[src/rtl/click_demux_n.sv]
// N-way two-phase click demux: routes one bundled-data token plus select to one registered output channel.
// Optional build macro CLICK_DEMUX_SYNC_EN adds two-flop synchronisers on in_req, sel_req and out_ack.
module click_demux_n #(
   parameter int               N_OUT          = 4,
   parameter int               DATA_W         = 8,
   parameter int               SEL_W          = $clog2(N_OUT),
   parameter logic             PHASE_INIT_A   = 1'b0,
   parameter logic [N_OUT-1:0] PHASE_INIT_OUT = '0
) (
   input  logic                    clk,
   input  logic                    rst,
   input  logic                    in_req,
   output logic                    in_ack,
   input  logic [DATA_W-1:0]       in_data,
   input  logic                    sel_req,
   output logic                    sel_ack,
   input  logic [SEL_W-1:0]        sel_data,
   output logic [N_OUT-1:0]        out_req,
   input  logic [N_OUT-1:0]        out_ack,
   output logic [N_OUT*DATA_W-1:0] out_data,
   output logic                    sel_err,
   output logic [7:0]              drop_cnt
);

   typedef enum logic {
      IDLE = 1'b0,
      WAIT = 1'b1
   } state_t;

   localparam logic [SEL_W:0] N_OUT_W = N_OUT[SEL_W:0];

   state_t                    state_q, state_d;
   logic                      ack_q, ack_d;
   logic [N_OUT-1:0]          out_req_q, out_req_d;
   logic [N_OUT*DATA_W-1:0]   out_data_q, out_data_d;
   logic [SEL_W-1:0]          chan_q, chan_d;
   logic                      sel_err_q, sel_err_d;
   logic [7:0]                drop_cnt_q, drop_cnt_d;

   logic                      in_req_s;
   logic                      sel_req_s;
   logic [N_OUT-1:0]          out_ack_s;

`ifdef CLICK_DEMUX_SYNC_EN
   logic [1:0]                in_req_sync_q;
   logic [1:0]                sel_req_sync_q;
   logic [N_OUT-1:0]          out_ack_sync1_q;
   logic [N_OUT-1:0]          out_ack_sync2_q;

   // Reset to the idle phase so no token or ack appears spuriously after reset.
   always_ff @(posedge clk) begin
      if (rst) begin
         in_req_sync_q   <= {2{PHASE_INIT_A}};
         sel_req_sync_q  <= {2{PHASE_INIT_A}};
         out_ack_sync1_q <= PHASE_INIT_OUT;
         out_ack_sync2_q <= PHASE_INIT_OUT;
      end else begin
         in_req_sync_q   <= {in_req_sync_q[0], in_req};
         sel_req_sync_q  <= {sel_req_sync_q[0], sel_req};
         out_ack_sync1_q <= out_ack;
         out_ack_sync2_q <= out_ack_sync1_q;
      end
   end

   assign in_req_s  = in_req_sync_q[1];
   assign sel_req_s = sel_req_sync_q[1];
   assign out_ack_s = out_ack_sync2_q;
`else
   assign in_req_s  = in_req;
   assign sel_req_s = sel_req;
   assign out_ack_s = out_ack;
`endif

   logic pending;
   logic all_idle;
   logic sel_ok;

   assign pending  = (in_req_s != ack_q) && (sel_req_s != ack_q);
   assign all_idle = (out_ack_s == out_req_q);
   assign sel_ok   = ({1'b0, sel_data} < N_OUT_W);

   always_comb begin
      state_d    = state_q;
      ack_d      = ack_q;
      out_req_d  = out_req_q;
      out_data_d = out_data_q;
      chan_d     = chan_q;
      sel_err_d  = sel_err_q;
      drop_cnt_d = drop_cnt_q;
      case (state_q)
         IDLE: begin
            if (pending) begin
               if (!sel_ok) begin
                  // Bad select: consume the token without touching any output channel.
                  ack_d     = ~ack_q;
                  sel_err_d = 1'b1;
                  if (drop_cnt_q != 8'hFF) begin
                     drop_cnt_d = drop_cnt_q + 8'd1;
                  end
               end else if (all_idle) begin
                  out_data_d[sel_data*DATA_W +: DATA_W] = in_data;
                  out_req_d[sel_data] = ~out_req_q[sel_data];
                  chan_d  = sel_data;
                  state_d = WAIT;
               end
            end
         end
         WAIT: begin
            if (out_ack_s[chan_q] == out_req_q[chan_q]) begin
               ack_d   = ~ack_q;
               state_d = IDLE;
            end
         end
      endcase
   end

   always_ff @(posedge clk) begin
      if (rst) begin
         state_q    <= IDLE;
         ack_q      <= PHASE_INIT_A;
         out_req_q  <= PHASE_INIT_OUT;
         out_data_q <= '0;
         chan_q     <= '0;
         sel_err_q  <= 1'b0;
         drop_cnt_q <= 8'd0;
      end else begin
         state_q    <= state_d;
         ack_q      <= ack_d;
         out_req_q  <= out_req_d;
         out_data_q <= out_data_d;
         chan_q     <= chan_d;
         sel_err_q  <= sel_err_d;
         drop_cnt_q <= drop_cnt_d;
      end
   end

   assign in_ack   = ack_q;
   assign sel_ack  = ack_q;
   assign out_req  = out_req_q;
   assign out_data = out_data_q;
   assign sel_err  = sel_err_q;
   assign drop_cnt = drop_cnt_q;

endmodule

[config.mk]
export PLATFORM = ihp-sg13g2
export DESIGN_NAME = click_demux_n
export DESIGN_NICKNAME = d
export VERILOG_FILES = /design/src/rtl/click_demux_n.sv
export SDC_FILE = /design/constraint.sdc
export NUM_CORES = 1
export LEC_CHECK = 0
export ABC_AREA = 1
export BUFFER_PORTS_ARGS = -buffer_cell sg13g2_buf_4
export CAP_MARGIN = 25
export CORE_MARGIN = 20
export CORE_UTILIZATION = 55
export CTS_BUF_LIST = sg13g2_buf_2 sg13g2_buf_4 sg13g2_buf_8
export CTS_CLUSTER_SIZE = 4
export DETAILED_ROUTE_END_ITERATION = 7
export PLACE_DENSITY = 0.85
export SLEW_MARGIN = 0
export SYNTH_ARGS = -nofsm -noshare
export SYNTH_HDL_FRONTEND = slang
export SYNTH_SLANG_ARGS = --single-unit
[constraint.sdc]
create_clock -name clk -period 1.75 [get_ports clk]
set_input_delay 0.35 -clock clk [delete_from_list [all_inputs] [get_ports clk]]
set_output_delay 0.35 -clock clk [all_outputs]
set_load 0.005 [all_outputs]
==> results of run 1 <==
[final timing paths]
kind           startpoint      endpoint  slack (ns)  cells past startpoint
max            out_req[2]  out_data[30]        0.42                      7
min                   rst    out_req[2]        0.29                      2
min reg2reg  out_data[10]  out_data[10]        0.31                      2
max reg2reg    out_req[2]  out_data[30]        0.42                      7
[registers in the layout (all words and copies together), names as in the netlist]
signal / count
chan_q: 2
state_q: 1
out_req: 4
out_data: 32
in_ack: 1
[per-layer routing]
layer / wire length [microns] / vias up / GRT usage (%)
Metal4: 120 / 0 / 0
Metal5: 0 / - / 0
Metal3: 3149 / 26 / 11.53
Metal2: 3877 / 699 / 17.95
Metal1: - / 944 / -
[final cells by class]
cell class	instances	area, sq um	area share (%)
clock buffers	9	130.6	2.703
inverters	15	94.35	1.952
multi-input cells	157	1372	28.38
flip-flops and latches	40	1960	40.54
tie cells	49	355.6	7.357
repair buffers	72	921.7	19.07
[per-stage QoR]
step           power, mW  setup WS (ns)
6_report           1.693         0.4189
5_1_grt            1.748         0.2820
4_1_cts            1.701         0.4298
3_5_place_dp       1.332         0.2863
3_3_place_gp       1.331         0.3170
2_1_floorplan      1.295         0.6035
[power breakdown]
part / internal, mW / switching, mW
combinational: 0.0308 / 0.0488
sequential: 1.24 / 0.00155
clock: 0.188 / 0.185
[cell usage in the layout (no fill, tap or decap)]
cell type | netlist | final
nand2_2 | 3 | 3
o21ai_1 | 2 | 2
buf_1 | 14 | 17
nand3_1 | 26 | 26
xor2_1 | 2 | 2
a21oi_1 | 21 | 21
inv_1 | 12 | 12
buf_4 | 1 | 64
nor2_1 | 41 | 41
inv_2 | 1 | 1
nand2_1 | 37 | 37
nor3_1 | 10 | 10
nor3_2 | 9 | 9
nand2b_1 | 3 | 3
nor2b_1 | 1 | 1
nor2_2 | 1 | 1
inv_4 | 2 | 2
xnor2_1 | 1 | 1
dfrbpq_1 | 40 | 40
tiehi | 1 | 40
tielo | 1 | 9
[cells by family after synthesis]
| logic type | after synthesis |
|---|---|
| AND/OR/NAND/NOR | 131 |
| flip-flops | 40 |
| buffers and inverters | 32 |
| AO/OA/AOI/OAI | 23 |
| XOR/XNOR | 3 |
| other | 2 |
==> impl_metrics.yaml, run 1 <==
worst_setup_path:
  slowest_delay_ns: 0.25
  crit_type: "reg -> reg"
  cp_max_fo: 8
  crit_chain: "xnor2_1 -> nand3_1 -> nor2_2 -> buf_1 -> buf_1 -> nand3_1 -> a21oi_1"
  cp.arrival_ns: 1.42
  cp_top_family: "buffers and inverters"
  cp-start-kind: "flop"
  cp-end-kind: "flop"
  worst-path-buf-inv: 2
  worstPathRequired_ns: 1.84
  slowest_stage: "dfrbpq_1"
timing:
  setup_violations: 0
  post-route-period-util_pct: 76.06
  report.final.hold_viol_count: 0
  layout_min_cycle_time_ns: 1.331
  drv_fanout: 0
  finalClockSkew_ns: 0.004746
  rsz0062_at_grt: "no"
  clock.fmax_mhz: 751.3
  fin_hold_ws_ns: 0.2900
  slew_headroom_pct: 89.81
  tightest_slew_ns: 0.2555
  slew_viol_final: 0
  tns_ns: 0
synthesis:
  ys_warn_count: 1
  synth_most_common_cell: "nor2_1"
  synthTopCellsByArea: "dfrbpq_1 55%, nor2_1 8.3%, nand2_1 7.5%"
  synth-simple-area-share_pct: 31.32
  synth.avg_cell_area_sq_um: 15.47
  synth_comb_area_leader: "simple AND/OR/NAND/NOR gates"
  seq_area_frac_synth_pct: 54.82
  netlist_instances: 231
  yosys.area.top_type: "dfrbpq_1"
  synth_compound_area_share_pct: 5.838
  synth_xor_area_share_pct: 1.218
  ys_dominant_reg_cell: "dfrbpq_1"
  ys_seq_elements: 40
  synth.distinct_cells: 22
  muxShareOfSynthArea_pct: 0
  synth_area_sq_um: 3574
  synth.top_cell.area_share_pct: 54.82
  synth.top_cells.by_count: "41 x nor2_1, 40 x dfrbpq_1, 37 x nand2_1"
cts:
  clk_pin_slew_worst_paths_ns: 0.04
  post-cts-setup-buffer-count: 0
  clock_path_buffers: 2
  cts_tree: "built"
  numCtsBuffers: 9
  post_cts_resized: 0
  root_buffer: "buf_4"
  cts.sinks: 40
  hold_buffers: 0
  clk_latency_ns: 0.22
  htree_num_levels: 3
route:
  ant_nets: 0
  vias_per_cell: 4.880
  vias: 1669
  wl_per_cell_microns: 20.90
  drc: 0
  firstDrtPassIters: 4
  routed_wl_microns: 7147
  drtIter0Drc: 73
layout:
  stdcell_count: 342
  post-route-util_pct: 79.76
  num_antenna_cells: 0
  nFillCells: 281
  final_nets: 362
  area_growth_pct: 35.23
  fin_area_sq_um: 4834
  drive_gt1_share_pct: 23.39
placement:
  io_buffer_count: 55
  place_congestion: 0.4933
  placed_area_sq_um: 4703
  dp.cells: 333
  dp_hpwl_microns: 6079
global_route:
  grt_pass1_vias: 1803
  grt.overflow.total: 0
  grt_max_degree: 9
  antenna_found_initial: 0
  grt_pass1_wl_microns: 11300
  gr-usage-all-layers_pct: 7.175
die:
  taps: 0
  die_y_microns: 120.6
  num_rows: 20
  core-area_sq_um: 6060
  initial_core_util_pct: 58.98
  pin_count: 65
  dieArea_sq_um: 14550
  die_width_microns: 120.6
hold_path:
  hp-class: "in -> reg"
pwr:
  p_leak_nw: 103.5
  ir_drop_mv: 2.708
  p_per_area_nw_per_um2: 350.3
outcome:
  status: "finished, final reports clean"
flow_run:
  drv_cap: 0
Note: power is estimated with default switching activity, not from simulation.
==> run 2, diff against run 1 <==
--- a/config.mk
+++ b/config.mk
@@ -9,11 +9,11 @@
 export BUFFER_PORTS_ARGS = -buffer_cell sg13g2_buf_4
 export CAP_MARGIN = 25
 export CORE_MARGIN = 20
-export CORE_UTILIZATION = 55
+export CORE_UTILIZATION = 48
 export CTS_BUF_LIST = sg13g2_buf_2 sg13g2_buf_4 sg13g2_buf_8
 export CTS_CLUSTER_SIZE = 4
 export DETAILED_ROUTE_END_ITERATION = 7
-export PLACE_DENSITY = 0.85
+export PLACE_DENSITY = 0.79
 export SLEW_MARGIN = 0
 export SYNTH_ARGS = -nofsm -noshare
 export SYNTH_HDL_FRONTEND = slang
==> constraint.sdc (replaced) <==
create_clock -name clk -period 1.1 [get_ports clk]
set_input_delay 0.22 -clock clk [delete_from_list [all_inputs] [get_ports clk]]
set_output_delay 0.22 -clock clk [all_outputs]
set_load 0.005 [all_outputs]
==> impl_metrics.yaml, run 2 (synthesis gave the netlist of run 1 again) <==
global_route:
  grt_max_degree: 9
  grt.overflow.total: 0
  grt_pass1_wl_microns: 11650
  gr-usage-all-layers_pct: 6.753
  antenna_found_initial: 0
  grt_pass1_vias: 1826
cts:
  clk_pin_slew_worst_paths_ns: 0.04
  cts_tree: "built"
  clock_path_buffers: 2
  clk_latency_ns: 0.22
  hold_buffers: 0
  root_buffer: "buf_4"
  htree_num_levels: 3
  cts.sinks: 40
  numCtsBuffers: 9
timing:
  clock.fmax_mhz: 908.3
  setup_violations: 1
  rsz0062_at_grt: "yes"
  slew_viol_final: 0
  tightest_slew_ns: 0.2224
  drv_fanout: 0
  fin_ws_ns: -0.0009825
  layout_min_cycle_time_ns: 1.101
  slew_headroom_pct: 91.13
  post-route-period-util_pct: 100.1
  report.final.hold_viol_count: 0
  finalClockSkew_ns: 0.002737
die:
  initial_core_util_pct: 50.03
  die_y_microns: 126.3
  pin_count: 65
  die_width_microns: 126.3
  num_rows: 22
  dieArea_sq_um: 15950
  core-area_sq_um: 7145
  taps: 0
placement:
  dp_hpwl_microns: 6281
  place_congestion: 0.4964
  dp.cells: 352
  io_buffer_count: 55
worst_setup_path:
  crit_chain: "inv_2 -> nand2_2 -> nand2_1 -> nand3_1 -> nor2_2 -> buf_8 -> buf_8 -> nand3_1 -> a21oi_2"
  cp-end-kind: "flop"
  slowest_delay_ns: 0.20
  crit_type: "reg -> reg"
  cp_max_fo: 8
  slowest_stage: "dfrbpq_2"
  cp-start-kind: "flop"
  cp.arrival_ns: 1.20
  worst-path-buf-inv: 3
  worstPathRequired_ns: 1.20
  cp_top_family: "simple AND/OR/NAND/NOR gates"
pwr:
  p_leak_nw: 150.6
  finalPower_mw: 2.722
  p_clk_share_pct: 22.1
  seq_power_share_pct: 72.5
  p_int_mw: 2.329
  p_switching_uw: 392.2
  p_per_area_nw_per_um2: 503.5
  ir_drop_mv: 8.746
  comb_power_share_pct: 5.3
  switching_share_pct: 14.41
route:
  vias_per_cell: 4.859
  ant_nets: 0
  firstDrtPassIters: 4
  drtIter0Drc: 79
  routed_wl_microns: 7795
  wl_per_cell_microns: 21.12
  drc: 0
  vias: 1793
layout:
  final_nets: 389
  final_common_cell: "buf_4"
  post-route-util_pct: 75.65
  stdcell_count: 369
  largest_reg_flops: 32
  final_cell_mix: "66 x buf_4, 40 x tiehi, 37 x dfrbpq_1, 34 x nor2_1, 30 x buf_1"
  area_growth_pct: 51.22
  num_antenna_cells: 0
  drive_gt1_share_pct: 36.86
flow_run:
  drv_cap: 0
outcome:
  failed_checks: "setup timing"
  status: "finished with violations"
hold_path:
  hp-class: "in -> reg"
==> run 2: cell types whose count changed in the layout (fill, tap and decap cells not counted), moves of 3 or more <==
| cell | change |
|---|---|
| a21oi_1 | -9 |
| a21oi_2 | +9 |
| buf_1 | +13 |
| buf_2 | +3 |
| buf_8 | +8 |
| dfrbpq_1 | -3 |
| dfrbpq_2 | +3 |
| nand2_1 | -14 |
| nand2_2 | +14 |
| nor2_1 | -7 |
| nor2_2 | +7 |
| nor3_1 | -6 |
| nor3_2 | +6 |
==> run 2: layer usage <==
| layer | routed length, microns | track usage [%] |
|---|---|---|
| Metal5 | 0 | 0 |
| Metal4 | 236 | 0 |
| Metal2 | 4426 | 18.57 |
| Metal3 | 3133 | 9.632 |
==> run 2: timing repair <==
item | 4_1_cts | 5_1_grt
endpoints found under the setup margin | 24 | 35
pin swaps | 2 | 21
gates resized for setup | 6 | 48
setup buffers | 6 | 2
==> run 2: metrics by stage <==
stage	setup TNS [ns]	hold WS, ns	cell area, sq um	worst slack, ns
after floorplan	0	0.2789	3915	0.08100
after CTS	0	0.1477	5126	0.0009872
after global routing	-0.8506	0.1356	5405	-0.05461
after detailed placement	-1.540	0.2918	4930	-0.09422
after global placement	-0.8016	0.2901	4930	-0.05272
final	-0.0009825	0.1550	5405	-0.0009825
==> run 2: cell type report <==
type	count	area, sq um
flip-flops and latches	40	1965
clock buffers	9	130.6
inverters	15	101.6
fillers	310	1740
repair buffers	99	1306
tie cells	49	355.6
multi-input cells	157	1546
==> run 2: worst paths after layout <==
path | start | end | slack (ns) | cells after the start
worst max register to register | out_req[3] | out_data[11] | -0.001 | 9
worst min-delay path | rst | out_data[27] | 0.16 | 2
worst max-delay path | out_req[3] | out_data[11] | -0.001 | 9
worst min register to register | out_data[25] | out_data[25] | 0.31 | 2
==> run 2: power groups by stage <==
stage	Clock (mW)	Sequential, mW	Combinational (mW)
after detailed placement	0	2.00	0.131
after floorplan	0	2.00	0.0637
after global routing	0.676	1.97	0.161
final	0.603	1.97	0.146
after CTS	0.624	1.97	0.133
after global placement	0	2.00	0.129
==> run 3, diff against run 2 <==
--- a/config.mk
+++ b/config.mk
@@ -5,7 +5,7 @@
 export SDC_FILE = /design/constraint.sdc
 export NUM_CORES = 1
 export LEC_CHECK = 0
-export ABC_AREA = 1
+export ABC_AREA = 0
 export BUFFER_PORTS_ARGS = -buffer_cell sg13g2_buf_4
 export CAP_MARGIN = 25
 export CORE_MARGIN = 20
==> impl_metrics.yaml, run 3 <==
outcome:
  status: "finished with violations"
  failed_checks: "setup timing"
route:
  vias: 1563
  firstDrtPassIters: 4
  routed_wl_microns: 7229
  wl_per_cell_microns: 22.59
  drtIter0Drc: 79
  drc: 0
  ant_nets: 0
  vias_per_cell: 4.884
worst_setup_path:
  startpoint: "out_req[3]"
  cp-end-kind: "flop"
  cp-start-kind: "flop"
  worstSetupEndpoint: "out_data[7]"
  r2r_start: "out_req[3]"
  r2r_slack_ns: -0.02
  worstPathRequired_ns: 1.19
  r2r-end: "out_data[7]"
  cp_max_fo: 7
  r2r_cells: 7
  crit_type: "reg -> reg"
  cp.arrival_ns: 1.21
placement:
  io_buffer_count: 55
  dp_hpwl_microns: 5881
  placed_area_sq_um: 4694
  place_congestion: 0.4959
timing:
  finalClockSkew_ns: 0.002117
  fin_ws_ns: -0.02184
  drv_fanout: 0
  report.final.hold_viol_count: 0
  tightest_slew_ns: 0.1742
  slew_headroom_pct: 93.05
  tns_ns: -0.04357
  layout_min_cycle_time_ns: 1.122
  post-route-period-util_pct: 102.0
  slew_viol_final: 0
  setup_violations: 4
  rsz0062_at_grt: "yes"
  clock.fmax_mhz: 891.4
synthesis:
  seq_area_frac_synth_pct: 56.63
  ys_warn_count: 1
  ys_seq_elements: 40
  synth.top_cells.by_count: "40 x dfrbpq_1, 34 x nand2_1, 26 x a21oi_1"
  synth.top_cell.area_share_pct: 56.63
  yosys.area.top_type: "dfrbpq_1"
  ys_dominant_reg_cell: "dfrbpq_1"
  synth_area_sq_um: 3460
  synth.avg_cell_area_sq_um: 18.02
  synthTopCellsByArea: "dfrbpq_1 57%, nand2_1 7.1%, a21oi_1 6.8%"
  synth_most_common_cell: "dfrbpq_1"
  synth.distinct_cells: 24
  netlist_instances: 192
cts:
  clk_latency_ns: 0.22
  cts.sinks: 40
  clk_pin_slew_worst_paths_ns: 0.04
  root_buffer: "buf_4"
  clock_path_buffers: 2
  numCtsBuffers: 9
  cts_tree: "built"
  htree_num_levels: 3
pwr:
  p_switching_uw: 381.3
  p_int_mw: 2.328
  finalPower_mw: 2.710
  p_per_area_nw_per_um2: 537.8
  p_leak_nw: 140.1
  ir_drop_mv: 3.789
  p_clk_share_pct: 22.2
  switching_share_pct: 14.07
  comb_power_share_pct: 5.1
  seq_power_share_pct: 72.7
die:
  num_rows: 21
  dieArea_sq_um: 15600
  taps: 0
  initial_core_util_pct: 51.60
  pin_count: 65
  die_width_microns: 124.9
  die_y_microns: 124.9
  core-area_sq_um: 6706
global_route:
  gr-usage-all-layers_pct: 6.495
  metal4_usage_pct: 0
  grt_pass1_wl_microns: 11150
  antenna_found_initial: 0
  busiest_layer: "Metal2"
  groute.layer.metal2.usage_pct: 17.01
  grt.overflow.total: 0
  grt_max_degree: 9
  grt_pass1_vias: 1678
  metal3_usage_pct: 9.866
layout:
  final_nets: 340
  final_common_cell: "buf_4"
  final_cell_mix: "66 x buf_4, 40 x tiehi, 37 x dfrbpq_1, 26 x buf_1, 23 x nand2_1"
  num_antenna_cells: 0
  area_growth_pct: 45.62
  largest_reg_flops: 32
  drive_gt1_share_pct: 32.50
  fin_area_sq_um: 5039
flow_run:
  drv_cap: 0
hold_path:
  hp-class: "in -> reg"
  whs_path_depth: 2
==> run 3: cell count changes after synthesis, sizes merged, moves of 4 or more <==
cell / previous run / this run
nor2: 42 / 6
nand3: 26 / 3
nor3: 19 / 1
nand2b: 3 / 17
inv: 15 / 2
mux2: 0 / 9
nor2b: 1 / 10
nand2: 40 / 34
a21oi: 21 / 26
buf: 17 / 22
nor4: 0 / 4
==> run 3: area by class of cell <==
cell class / instances / area, sq um
Inverter: 2 / 10.89
Fill cell: 292 / 1667
Sequential cell: 40 / 1965
Timing Repair Buffer: 94 / 1203
Tie cell: 49 / 355.6
Multi-Input combinational cell: 126 / 1373
Clock buffer: 9 / 130.6
==> run 3: cell families after synthesis <==
logic type	share of synthesized area [%]
simple gates	19.72
other cells	0.4195
mux	5.821
buf+inv	6.555
flops	56.63
compound gates	7.079
xor+xnor	3.776
==> run 3: how the worst min path moves through the flow <==
stage / startpoint / endpoint / slack, ns
after floorplan: out_data[10] / out_data[10] / 0.28
after global placement: out_data[14] / out_data[14] / 0.28
after detailed placement: out_data[12] / out_data[12] / 0.29
after CTS: rst / out_data[31] / 0.16
after global routing: rst / out_data[31] / 0.15
final: rst / out_data[31] / 0.16
==> run 3: per-layer routing <==
metal   up-vias  share of wire (%)  routed length (microns)
Metal1      864                  -                        -
Metal2      678                 58                     4198
Metal4        0                1.0                       73
Metal3       21                 41                     2957
Metal5        -                  0                        0
==> run 3: critical path, cell delays in order (launching register included) <==
cell and delay, ns:
dfrbpq_2 0.19, xor2_1 0.11, nor3_2 0.12, buf_2 0.13, and3_2 0.20, buf_8 0.10, nand2_1 0.05, a21oi_1 0.09
==> run 3: what timing repair did <==
item,in CTS,in global routing
hold buffers,0,0
pin swaps,6,17
gates cloned,0,0
gates resized for setup,9,25
setup endpoints to repair,24,37
setup buffers,2,1
==> run 3: stage by stage <==
step / utilization [%] / worst slack [ns] / hold slack [ns] / cells
floorplan: - / 0.05355 / 0.2805 / 239
global placement: 69.99 / -0.07151 / 0.2834 / 308
detailed placement: 69.99 / -0.1474 / 0.2898 / 308
CTS: 73.00 / -0.01643 / 0.1579 / 319
global route: 75.14 / -0.08903 / 0.1453 / 320
finish: 75.14 / -0.02184 / 0.1612 / 320
==> run 3: power by group through the flow <==
stage	combinational (mW)	sequential, mW	clock [mW]
final	0.137	1.97	0.602
after global placement	0.120	1.99	0
after detailed placement	0.122	1.99	0
after global routing	0.152	1.97	0.664
after floorplan	0.0562	1.99	0
after CTS	0.126	1.97	0.619
